[src/rtl/arm_ctrl_pkg.sv]
// arm_ctrl_pkg: state codes, ALU/B-mux encodings and instruction-class
// fields shared by the ARM control FSM and its wait timer.
package arm_ctrl_pkg;

    typedef enum logic [3:0] {
        S_RST  = 4'd0,
        S_F0   = 4'd1,
        S_F1   = 4'd2,
        S_F2   = 4'd3,
        S_DEC  = 4'd4,
        S_DP   = 4'd5,
        S_LSA  = 4'd6,
        S_LSR  = 4'd7,
        S_LSWB = 4'd8,
        S_LSMD = 4'd9,
        S_LSW  = 4'd10,
        S_BRL  = 4'd11,
        S_BR   = 4'd12
    } state_t;

    localparam logic [3:0] ALU_ADD = 4'b0100;
    localparam logic [3:0] ALU_SUB = 4'b0010;
    localparam logic [3:0] ALU_MOV = 4'b1101;

    localparam logic [1:0] B_SHIFT = 2'd0;
    localparam logic [1:0] B_FOUR  = 2'd1;
    localparam logic [1:0] B_MDR   = 2'd2;
    localparam logic [1:0] B_PC    = 2'd3;

    localparam logic [2:0] CLS_DP_REG = 3'b000;
    localparam logic [2:0] CLS_DP_IMM = 3'b001;
    localparam logic [2:0] CLS_LS_IMM = 3'b010;
    localparam logic [2:0] CLS_LS_REG = 3'b011;
    localparam logic [2:0] CLS_BR     = 3'b101;

    // Unrecognised classes and failed conditions fall back to the next fetch.
    function automatic state_t dec_next(input logic [2:0] cls, input logic bit4,
                                        input logic link, input logic pass);
        if (!pass)
            return S_F0;
        if (cls == CLS_DP_IMM || (cls == CLS_DP_REG && !bit4))
            return S_DP;
        if (cls == CLS_LS_IMM || cls == CLS_LS_REG)
            return S_LSA;
        if (cls == CLS_BR)
            return link ? S_BRL : S_BR;
        return S_F0;
    endfunction

endpackage

[src/rtl/mfc_wait_timer.sv]
// mfc_wait_timer: counts cycles spent in a memory wait state without mfc and
// flags the cycle on which the wait must be abandoned.
module mfc_wait_timer #(
    parameter int MFC_TIMEOUT = 15
) (
    input  logic clk,
    input  logic reset,
    input  logic clear,
    input  logic enable,
    input  logic mfc,
    output logic timeout
);

    logic [3:0] count;

    always_ff @(posedge clk or posedge reset) begin
        if (reset)
            count <= 4'd0;
        else if (clear)
            count <= 4'd0;
        else if (enable && !mfc)
            count <= count + 4'd1;
    end

    assign timeout = enable && !mfc && count == 4'(MFC_TIMEOUT - 1);

endmodule

[src/rtl/arm_control_fsm.sv]
// arm_control_fsm: multi-cycle Moore control unit sequencing fetch, decode
// and execute for data-processing, word load/store and branch instructions.
module arm_control_fsm
    import arm_ctrl_pkg::*;
#(
    parameter int MFC_TIMEOUT = 15
) (
    input  logic        clk,
    input  logic        reset,
    input  logic [31:0] ir,
    input  logic        cond_pass,
    input  logic        mfc,
    output logic        ir_ld,
    output logic        pc_ld,
    output logic        mar_ld,
    output logic        mdr_ld,
    output logic        rf_ld,
    output logic        s_ld,
    output logic        mem_en,
    output logic        mem_rw,
    output logic [3:0]  alu_op,
    output logic        a_sel,
    output logic [1:0]  b_sel,
    output logic        mar_src,
    output logic        mdr_src,
    output logic        rd_lr,
    output logic        bus_err,
    output logic [3:0]  state
);

    state_t cur, nxt;
    logic in_wait, timeout, unused_ir;

    assign in_wait   = cur inside {S_F1, S_LSR, S_LSW};
    assign bus_err   = timeout;
    assign state     = cur;
    assign unused_ir = ^{ir[31:28], ir[19:5], ir[3:0]};

    // The counter is held clear outside wait states, so every wait starts at 0.
    mfc_wait_timer #(.MFC_TIMEOUT(MFC_TIMEOUT)) u_timer (
        .clk    (clk),
        .reset  (reset),
        .clear  (!in_wait),
        .enable (in_wait),
        .mfc    (mfc),
        .timeout(timeout)
    );

    always_ff @(posedge clk or posedge reset) begin
        if (reset)
            cur <= S_RST;
        else
            cur <= nxt;
    end

    always_comb begin
        nxt     = cur;
        ir_ld   = 1'b0;
        pc_ld   = 1'b0;
        mar_ld  = 1'b0;
        mdr_ld  = 1'b0;
        rf_ld   = 1'b0;
        s_ld    = 1'b0;
        mem_en  = 1'b0;
        mem_rw  = 1'b0;
        alu_op  = 4'd0;
        a_sel   = 1'b0;
        b_sel   = B_SHIFT;
        mar_src = 1'b0;
        mdr_src = 1'b0;
        rd_lr   = 1'b0;
        case (cur)
            S_RST: nxt = S_F0;
            S_F0: begin
                mar_ld = 1'b1;
                pc_ld  = 1'b1;
                alu_op = ALU_ADD;
                a_sel  = 1'b1;
                b_sel  = B_FOUR;
                nxt    = S_F1;
            end
            S_F1, S_LSR: begin
                mem_en = 1'b1;
                mem_rw = 1'b1;
                mdr_ld = 1'b1;
                nxt    = mfc ? (cur == S_F1 ? S_F2 : S_LSWB) : timeout ? S_F0 : cur;
            end
            S_F2: begin
                ir_ld = 1'b1;
                nxt   = S_DEC;
            end
            S_DEC: nxt = dec_next(ir[27:25], ir[4], ir[24], cond_pass);
            S_DP: begin
                alu_op = ir[24:21];
                s_ld   = ir[20];
                rf_ld  = ir[24:23] != 2'b10;
                nxt    = S_F0;
            end
            S_LSA: begin
                mar_ld  = 1'b1;
                mar_src = 1'b1;
                alu_op  = ir[23] ? ALU_ADD : ALU_SUB;
                nxt     = ir[20] ? S_LSR : S_LSMD;
            end
            S_LSWB: begin
                rf_ld  = 1'b1;
                alu_op = ALU_MOV;
                b_sel  = B_MDR;
                nxt    = S_F0;
            end
            S_LSMD: begin
                mdr_ld  = 1'b1;
                mdr_src = 1'b1;
                nxt     = S_LSW;
            end
            S_LSW: begin
                mem_en = 1'b1;
                nxt    = (mfc || timeout) ? S_F0 : S_LSW;
            end
            S_BRL: begin
                rf_ld  = 1'b1;
                rd_lr  = 1'b1;
                alu_op = ALU_MOV;
                b_sel  = B_PC;
                nxt    = S_BR;
            end
            S_BR: begin
                pc_ld  = 1'b1;
                alu_op = ALU_ADD;
                a_sel  = 1'b1;
                nxt    = S_F0;
            end
            default: nxt = S_RST;
        endcase
    end

endmodule

[config.mk]
export PLATFORM = ihp-sg13g2
export DESIGN_NAME = arm_control_fsm
export DESIGN_NICKNAME = d
export VERILOG_FILES = /design/src/rtl/arm_ctrl_pkg.sv /design/src/rtl/mfc_wait_timer.sv /design/src/rtl/arm_control_fsm.sv
export SDC_FILE = /design/constraint.sdc
export NUM_CORES = 1
export LEC_CHECK = 0
export ABC_AREA = 1
export BUFFER_PORTS_ARGS = -buffer_cell sg13g2_buf_1
export CAP_MARGIN = 10
export CORE_MARGIN = 20
export CORE_UTILIZATION = 35
export CTS_CLUSTER_DIAMETER = 100
export DETAILED_ROUTE_END_ITERATION = 6
export PLACE_DENSITY = 0.76
export SYNTH_ARGS = -nofsm -noshare
export SYNTH_HDL_FRONTEND = slang
export SYNTH_HIERARCHICAL = 1
export SYNTH_SLANG_ARGS = --single-unit
[constraint.sdc]
create_clock -name clk -period 1.47 [get_ports clk]
set_clock_uncertainty 0.15 [all_clocks]
set_input_delay 0 -clock clk [delete_from_list [all_inputs] [get_ports clk]]
set_output_delay 0 -clock clk [all_outputs]
set_load 0.02 [all_outputs]
==> reports/summary.txt, run 1 <==
final cell count without fillers: 192
Num Clock Sinks: 8
worst vdd ir: 4.03 mV
DR vias/cell: 5.24
Worst Path Required: 1340 ps
Clock Pin Slew Worst Setup and Hold Paths: 40 ps
pins over their fanout limit: 0
via count: 1006
Worst Path Max Fanout: 5
vias in the first global route: 945
area post-placement: 1750 um^2
first-pass GRT wire length: 6.03 mm
largest net degree at the start of global routing: 9
Worst-Margin Slew: 191 ps
Tapcells: 0
area grow syn2layout: 37.3%
gr ovfl total: 0
Comb power frac: 62.6%
Total GRT Usage: 5.06%
Place WS: 18.8 ps
data arrival time of the critical path: 1330 ps
switching part of the total power: 48.0%
WL/cell: 20.9 um
Synth Register Bits: 8
GPL Wtd Cong: 0.575
post-layout util: 51.0%
yosys warns: 4
syn nets: 165
CTS Buf Count: 3
clock share of power: 6.7%
share of cells above drive strength 1: 27.1%
Seq pwr share: 30.7%
DRT Pass-1 Iters: 4
distinct cell type count after synthesis: 21
Post-DP HPWL: 3.30 mm
Detailed Route Iter0 Violations: 83
leading cell type in the layout, fill and taps excluded: buf_1
net switching power: 0.666 mW
# H-tree levels: 1
critical path class: flop to flop
Skew-Pair Late Insertion Delay: 150 ps
IO Count: 59
die height: 104 um
final setup violation count: 0
Fmax: 683 MHz
FILL cells: 247
startpoint types: flop
Initial Util: 37.2%
PwrDens: 709 nW/um^2
Min Clock Period, post-route: 1460 ps
commonest non-fill, non-tap cells in the layout: 58 x buf_1, 22 x nand2_1, 17 x inv_1
maxcap violations: 0
crit share post-route: 99.6%
register area share after synthesis: 27.5%
ANT nets after route: 0
routed wire length: 4.01 mm
RSZ-0062 raised after global routing: true
leakage: 125 nW
Final WS setup: 5.88 ps
Final Hold Fails: 0
dpl cells: 169
run status: finished, final reports clean
drt drc: 0
cell row count: 16
die width: 104 um
Inserted Diodes: 0
antenna violations before repair: 0
CTS Root Cell: buf_2
Core Area: 3830 um^2
Mapped Area: 1420 um^2
IO buf count: 35
Final nets: 229
CTS tree: built
internal power: 0.722 mW
Synth Area per Inst: 11.0 um^2
CTS Buffer Depth: 2
Post-Layout Inst Area: 1960 um^2
Syn Inst Count: 129
Slew headroom: 92.4%
Die ar.: 10800 um^2
Hold/Removal Path Class: input pin to flop
Slew Limit Fails: 0
crit path capture type: flop
flip-flops by register name (all words and copies together), names as in the netlist:
signal         flops
u_timer/count      4
state              4
Yosys cell counts:
| library cell | number | area (um^2) |
|---|---|---|
| nor2b_1 | 2 | 18.1 |
| nor2_2 | 13 | 142 |
| nand3b_1 | 1 | 12.7 |
| nand3_1 | 7 | 63.5 |
| buf_1 | 1 | 7.26 |
| a21o_1 | 1 | 12.7 |
| nand2_1 | 24 | 174 |
| nand2_2 | 9 | 98.0 |
| a21oi_1 | 3 | 27.2 |
| nor3_1 | 3 | 27.2 |
| dfrbpq_1 | 8 | 392 |
| o21ai_1 | 9 | 81.6 |
| inv_1 | 18 | 98.0 |
| nor2b_2 | 3 | 38.1 |
| inv_2 | 10 | 72.6 |
| a21oi_2 | 3 | 43.5 |
| inv_4 | 1 | 10.9 |
| nor2_1 | 10 | 72.6 |
| nor4_1 | 1 | 10.9 |
| a22oi_1 | 1 | 10.8 |
| nand4_1 | 1 | 10.9 |
stage by stage:
step	setup TNS (ps)	hold WS [ps]	total power [mW]
finish	0	24.8	1.39
global route	-195	40.5	1.48
CTS	0	19.1	1.30
detailed placement	0	102	1.20
global placement	0	90.4	1.17
floorplan	-403	-44.1	0.943
timing repair:
| item | 4_1_cts | 5_1_grt |
|---|---|---|
| hold endpoints to repair | 11 | 0 |
| hold buffers | 3 | 0 |
| setup buffers | 0 | 16 |
| endpoints found under the setup margin | 0 | 4 |
| gates resized for setup | 0 | 3 |
worst paths after layout:
check                           slack [ps]  depth (start not counted)                          from                           end
worst min register to register         140                          2  u_timer/count[2]$_DFFE_PP0P_  u_timer/count[2]$_DFFE_PP0P_
worst max register to register           6                         15          state[0]$_DFFE_PP0P_          state[0]$_DFFE_PP0P_
min in group asynchronous              360                          3                         reset          state[0]$_DFFE_PP0P_
worst min-delay path                    20                          5                        ir[25]          state[3]$_DFFE_PP0P_
max in group asynchronous              790                          3                         reset  u_timer/count[0]$_DFFE_PP0P_
worst max-delay path                     6                         15          state[0]$_DFFE_PP0P_          state[0]$_DFFE_PP0P_
power groups by stage:
| stage | sequential [mW] | clock, mW | combinational, mW |
|---|---|---|---|
| 6_report | 0.427 | 0.0927 | 0.868 |
| 5_1_grt | 0.431 | 0.102 | 0.946 |
| 4_1_cts | 0.431 | 0.0951 | 0.772 |
| 3_5_place_dp | 0.435 | 0 | 0.764 |
| 3_3_place_gp | 0.433 | 0 | 0.738 |
| 2_1_floorplan | 0.449 | 0 | 0.494 |
final cells by class:
cell class / instances / area [um^2] / share of cell area (%)
Clock buffer: 4 / 34.5 / 1.76
Sequential cell: 8 / 399 / 20.4
Multi-Input combinational cell: 91 / 869 / 44.4
Timing Repair Buffer: 60 / 463 / 23.7
Inverter: 29 / 191 / 9.74
critical path, stage by stage (launching register included):
cell      delay [ps]
dfrbpq_2         220
inv_2             60
nand2_2           60
nor2_2            90
nor2_2            60
inv_2             40
a21oi_2           40
inv_4             40
nand2_2           60
nor4_2           160
inv_1             80
nand2_2           50
nand3_1           80
nand2_1           60
nor2_2            40
a21oi_2           60
routing by layer:
layer | vias to the layer above | routed length, um | global-route usage, %
Metal5 | - | 0 | 0
Metal4 | 0 | 147 | 0
Metal3 | 29 | 1630 | 7.40
Metal2 | 454 | 2230 | 13.7
Metal1 | 523 | - | -
logic make-up after synthesis:
| family | synth area share [%] |
|---|---|
| compound gates | 12.4 |
| simple gates | 46.9 |
| flops | 27.5 |
| buf+inv | 13.2 |
Note: power is estimated with default switching activity, not from simulation.
==> run 2: changes to the inputs <==
==> constraint.sdc (replaced) <==
create_clock -name clk -period 1.47 [get_ports clk]
set_clock_uncertainty 0.15 [all_clocks]
set_input_delay 0.294 -clock clk [delete_from_list [all_inputs] [get_ports clk]]
set_output_delay 0.294 -clock clk [all_outputs]
set_load 0.02 [all_outputs]
==> run 2 against run 1 <==
Effect of this change: worst hold slack improved by 130 ps; fmax fell by 3.0%; the run now ends with setup timing unresolved; register-to-register slack got worse by 40 ps; count of clock-buffer cells in the layout did not move; sequential power decreased by 3%.
==> reports/summary.txt, run 2 (same netlist as run 1, synthesis figures left out) <==
CTS tree: built
# H-tree levels: 1
post-layout util: 52.3%
Initial Util: 37.2%
Tapcells: 0
commonest non-fill, non-tap cells in the layout: 55 x buf_1, 22 x nand2_1, 17 x inv_1
Post-DP HPWL: 3.07 mm
die width: 104 um
vias in the first global route: 959
Final Hold Fails: 0
Final WS setup: -38.8 ps
DRT Pass-1 Iters: 4
Clock Pin Slew Worst Setup and Hold Paths: 50 ps
Slew Limit Fails: 0
PwrDens: 720 nW/um^2
via count: 994
WL/cell: 19.6 um
Core Area: 3830 um^2
Worst Path Required: 1340 ps
Post-Layout Inst Area: 2000 um^2
CTS Buffer Depth: 2
Num Clock Sinks: 8
Skew-Pair Late Insertion Delay: 150 ps
DR vias/cell: 4.99
failing checks: setup timing
area post-placement: 1740 um^2
RSZ-0062 raised after global routing: true
Hold/Removal Path Class: flop to flop
CTS Root Cell: buf_2
final setup violation count: 4
drt drc: 0
gr ovfl total: 0
startpoint types: flop
leading cell type in the layout, fill and taps excluded: buf_1
Min Clock Period, post-route: 1510 ps
Worst Path Max Fanout: 3
dpl cells: 168
antenna violations before repair: 0
final cell count without fillers: 199
Worst-Margin Slew: 187 ps
area grow syn2layout: 40.6%
maxcap violations: 0
crit path launch: state[2]$_DFFE_PP0P_
Final nets: 236
crit path capture type: flop
hold path startpoint: u_timer/count[2]$_DFFE_PP0P_
die height: 104 um
crit share post-route: 103%
R2R Path Start: state[2]$_DFFE_PP0P_
Inserted Diodes: 0
data arrival time of the critical path: 1380 ps
Slew headroom: 92.6%
leakage: 121 nW
run status: finished, violations left
worst vdd ir: 4.79 mV
setup TNS: -52.4 ps
CTS Buf Count: 3
ANT nets after route: 0
IO Count: 59
Detailed Route Iter0 Violations: 132
pins over their fanout limit: 0
cell row count: 16
first-pass GRT wire length: 5.82 mm
critical path class: flop to flop
Reg2Reg Setup Slack: -40 ps
routed wire length: 3.91 mm
largest net degree at the start of global routing: 8
Die ar.: 10800 um^2
GPL Wtd Cong: 0.569
share of cells above drive strength 1: 32.7%
Total GRT Usage: 4.93%
IO buf count: 35
Fmax: 663 MHz
## run 2: worst paths after layout
path	endpoint	depth (start not counted)
min in group asynchronous	u_timer/count[1]$_DFFE_PP0P_	2
max in group asynchronous	state[2]$_DFFE_PP0P_	2
worst max register to register	state[3]$_DFFE_PP0P_	15
worst min-delay path	u_timer/count[2]$_DFFE_PP0P_	2
worst max-delay path	state[3]$_DFFE_PP0P_	15
worst min register to register	u_timer/count[2]$_DFFE_PP0P_	2
## run 2: layer usage
layer | vias up | wire length, um | global-route usage (%)
Metal2 | 420 | 2050 | 13.0
Metal1 | 541 | - | -
Metal5 | - | 0 | 0
Metal3 | 33 | 1630 | 7.43
Metal4 | 0 | 231 | 0
## run 2: power breakdown
group	total, mW	switching, mW	internal (mW)
combinational	0.936	0.585	0.351
sequential	0.414	0.0398	0.374
clock	0.0928	0.0448	0.0479
## run 2: area by class of cell
type,instances,area (um^2)
Multi-Input combinational cell,91,869
Clock buffer,4,34.5
Fill cell,244,1830
Timing Repair Buffer,67,510
Inverter,29,191
Sequential cell,8,399
## run 2: worst max-delay path, stage by stage (launching register included)
cell	delay, ps
dfrbpq_2	200
nor2_2	80
inv_2	50
nor2_2	70
nor2_2	50
inv_2	40
a21oi_2	50
inv_4	40
nand2_2	50
nor4_2	140
buf_2	120
nor2_2	30
nand3_1	60
buf_1	80
o21ai_1	60
nand3b_1	120
## run 2: through the flow
stage	setup slack, ps	power [mW]	hold WS [ps]
after detailed placement	29.4	1.18	135
after CTS	0.335	1.33	150
final	-38.8	1.44	151
after global routing	-175	1.55	164
after floorplan	-137	0.943	115
after global placement	72.0	1.17	128
## run 2: what timing repair did
item | in CTS | in global routing
hold buffers | 0 | 0
pin swaps | 3 | 13
gates resized for setup | 1 | 13
endpoints found under the setup margin | 2 | 12
setup buffers | 12 | 15
==> run 3: changes to the inputs <==
Settings changed: CORE_MARGIN 20 to 17, CTS_BUF_LIST set to sg13g2_buf_16.
==> run 3 against run 2 <==
Effect of this change: the run still ends with setup timing unresolved; register-to-register slack hardly changed; die area is 11% lower; count of clock-buffer cells in the layout is 1 lower; global-route usage is 0.50 points higher; routed wire length is 2.4% higher; sequential share of layout area is 1.2 points lower; design area is 6.6% higher; combinational power is 2.4% lower; via count is 5.4% higher; clock power grew to 4.1 times the previous value; total power is 19% higher; non-clock buffer count is 5 higher.
==> reports/summary.txt, run 3 (same netlist as run 1, synthesis figures left out) <==
Inserted Diodes: 0
cell row count: 16
area grow syn2layout: 49.9%
Place WS: 9.49 ps
maxcap violations: 0
Die ar.: 9560 um^2
run status: finished, violations left
IO buf count: 35
first-pass GRT wire length: 5.77 mm
slowest CP cell: dfrbpq_2
internal power: 1.01 mW
Skew-Pair Late Insertion Delay: 120 ps
critical path depth: 15
Comb power frac: 53.4%
most used cell, CP: buf_1
net switching power: 0.700 mW
Min Clock Period, post-route: 1500 ps
PwrDens: 801 nW/um^2
WL/cell: 19.6 um
delay-heaviest family, CP: buffers and inverters
drt drc: 0
DR vias/cell: 5.14
gr ovfl total: 0
Num Clock Sinks: 8
clock share of power: 22.0%
vias in the first global route: 947
footprint of the multi-input gates: 871 um^2
post-layout util: 55.7%
Worst Path Required: 1320 ps
leakage: 118 nW
antenna violations before repair: 0
Worst-Margin Slew: 153 ps
FILL cells: 238
worst path buffer plus inverter count: 11
Worst Path Max Fanout: 3
critical path class: flop to flop
Hold/Removal Path Class: flop to flop
Post-Layout Inst Area: 2140 um^2
die height: 97.8 um
pins over their fanout limit: 0
failing checks: setup timing
share of cells above drive strength 1: 29.4%
Tapcells: 0
CTS Buf Count: 3
crit share post-route: 102%
Clock Pin Slew Worst Setup and Hold Paths: 20 ps
Post-DP HPWL: 3.02 mm
final setup violation count: 1
Detailed Route Iter0 Violations: 110
hold path startpoint: u_timer/count[2]$_DFFE_PP0P_
worst vdd ir: 7.47 mV
Final WS setup: -29.9 ps
Worst Reg-to-Reg Cells: 15
Final nets: 241
crit path launch: state[3]$_DFFE_PP0P_
RSZ-0062 raised after global routing: true
Hold Path Cell Cnt: 2
DRT Pass-1 Iters: 4
crit path capture type: flop
Slew headroom: 93.9%
# H-tree levels: 1
switching part of the total power: 40.9%
leading cell type in the layout, fill and taps excluded: buf_1
Total GRT Usage: 5.43%
Core Area: 3830 um^2
area post-placement: 1750 um^2
routed wire length: 4.00 mm
via count: 1048
Slew Limit Fails: 0
crit-path max cell delay: 190 ps
Seq pwr share: 24.6%
data arrival time of the critical path: 1350 ps
GPL Wtd Cong: 0.584
R2R Path Start: state[3]$_DFFE_PP0P_
CTS Root Cell: buf_16
worst-path cell chain: inv_2 > nand2_2 > nor2_2 > buf_1 > buf_1 > buf_1 > buf_1 > buf_1 > buf_1 > buf_1 > buf_1 > buf_1 > buf_1 > a21oi_2 > nand3b_1
startpoint types: flop
Initial Util: 37.2%
Seq. cell area: 399 um^2
IO Count: 59
commonest non-fill, non-tap cells in the layout: 64 x buf_1, 22 x nand2_1, 18 x inv_1
ANT nets after route: 0
CTS Buffer Depth: 2
Final Hold Fails: 0
CTS tree: built
die width: 97.8 um
largest net degree at the start of global routing: 9
Fmax: 667 MHz
==> run 3: cell types whose count changed in the layout (fill, tap and decap cells not counted), sizes merged <==
cell	previous run	this run
inv	29	30
buf	71	75
==> run 3: metal layers <==
layer	GRT usage (%)	wire, um
Metal2	14.8	2230
Metal3	7.85	1620
Metal4	0	149
Metal5	0	0
==> run 3: power groups by stage <==
stage	Sequential [mW]	Combinational (mW)	Clock, mW
after floorplan	0.449	0.494	0
after global placement	0.432	0.735	0
after detailed placement	0.435	0.757	0
after CTS	0.433	0.764	0.380
after global routing	0.428	1.00	0.388
final	0.421	0.914	0.376
==> run 3: tightest hold or removal path: stages, from the launching register on <==
cell and delay, ps:
dfrbpq_1 170, inv_1 30, a21oi_1 50
==> run 3: final cells by class <==
class,instances,area share [%]
multi-input cells,91,40.8
repair buffers,72,25.1
flip-flops and latches,8,18.7
inverters,29,8.75
clock buffers,3,6.37
clock inverters,1,0.255
==> run 3: stage by stage <==
stage          cells  hold slack [ps]  setup TNS (ps)  power, mW
6_report         204              143           -29.9       1.71
5_1_grt          204              155            -497       1.82
4_1_cts          175              145               0       1.58
3_5_place_dp     169              140               0       1.19
3_3_place_gp     169              129               0       1.17
2_1_floorplan    129              115            -403      0.943
==> run 3: path summary, 6_finish.rpt <==
path,slack [ps],end
max,-30,state[3]$_DFFE_PP0P_
min,140,u_timer/count[2]$_DFFE_PP0P_
max reg2reg,-30,state[3]$_DFFE_PP0P_
min reg2reg,140,u_timer/count[2]$_DFFE_PP0P_
max in group asynchronous,820,u_timer/count[0]$_DFFE_PP0P_
min in group asynchronous,310,state[0]$_DFFE_PP0P_
==> run 3: what timing repair did <==
item / in CTS / in global routing
endpoints found under the setup margin: 2 / 11
pin swaps: 1 / 7
hold endpoints to repair: 0 / 0
hold buffers: 0 / 0
setup buffers: 2 / 29
resized for setup: 1 / 9
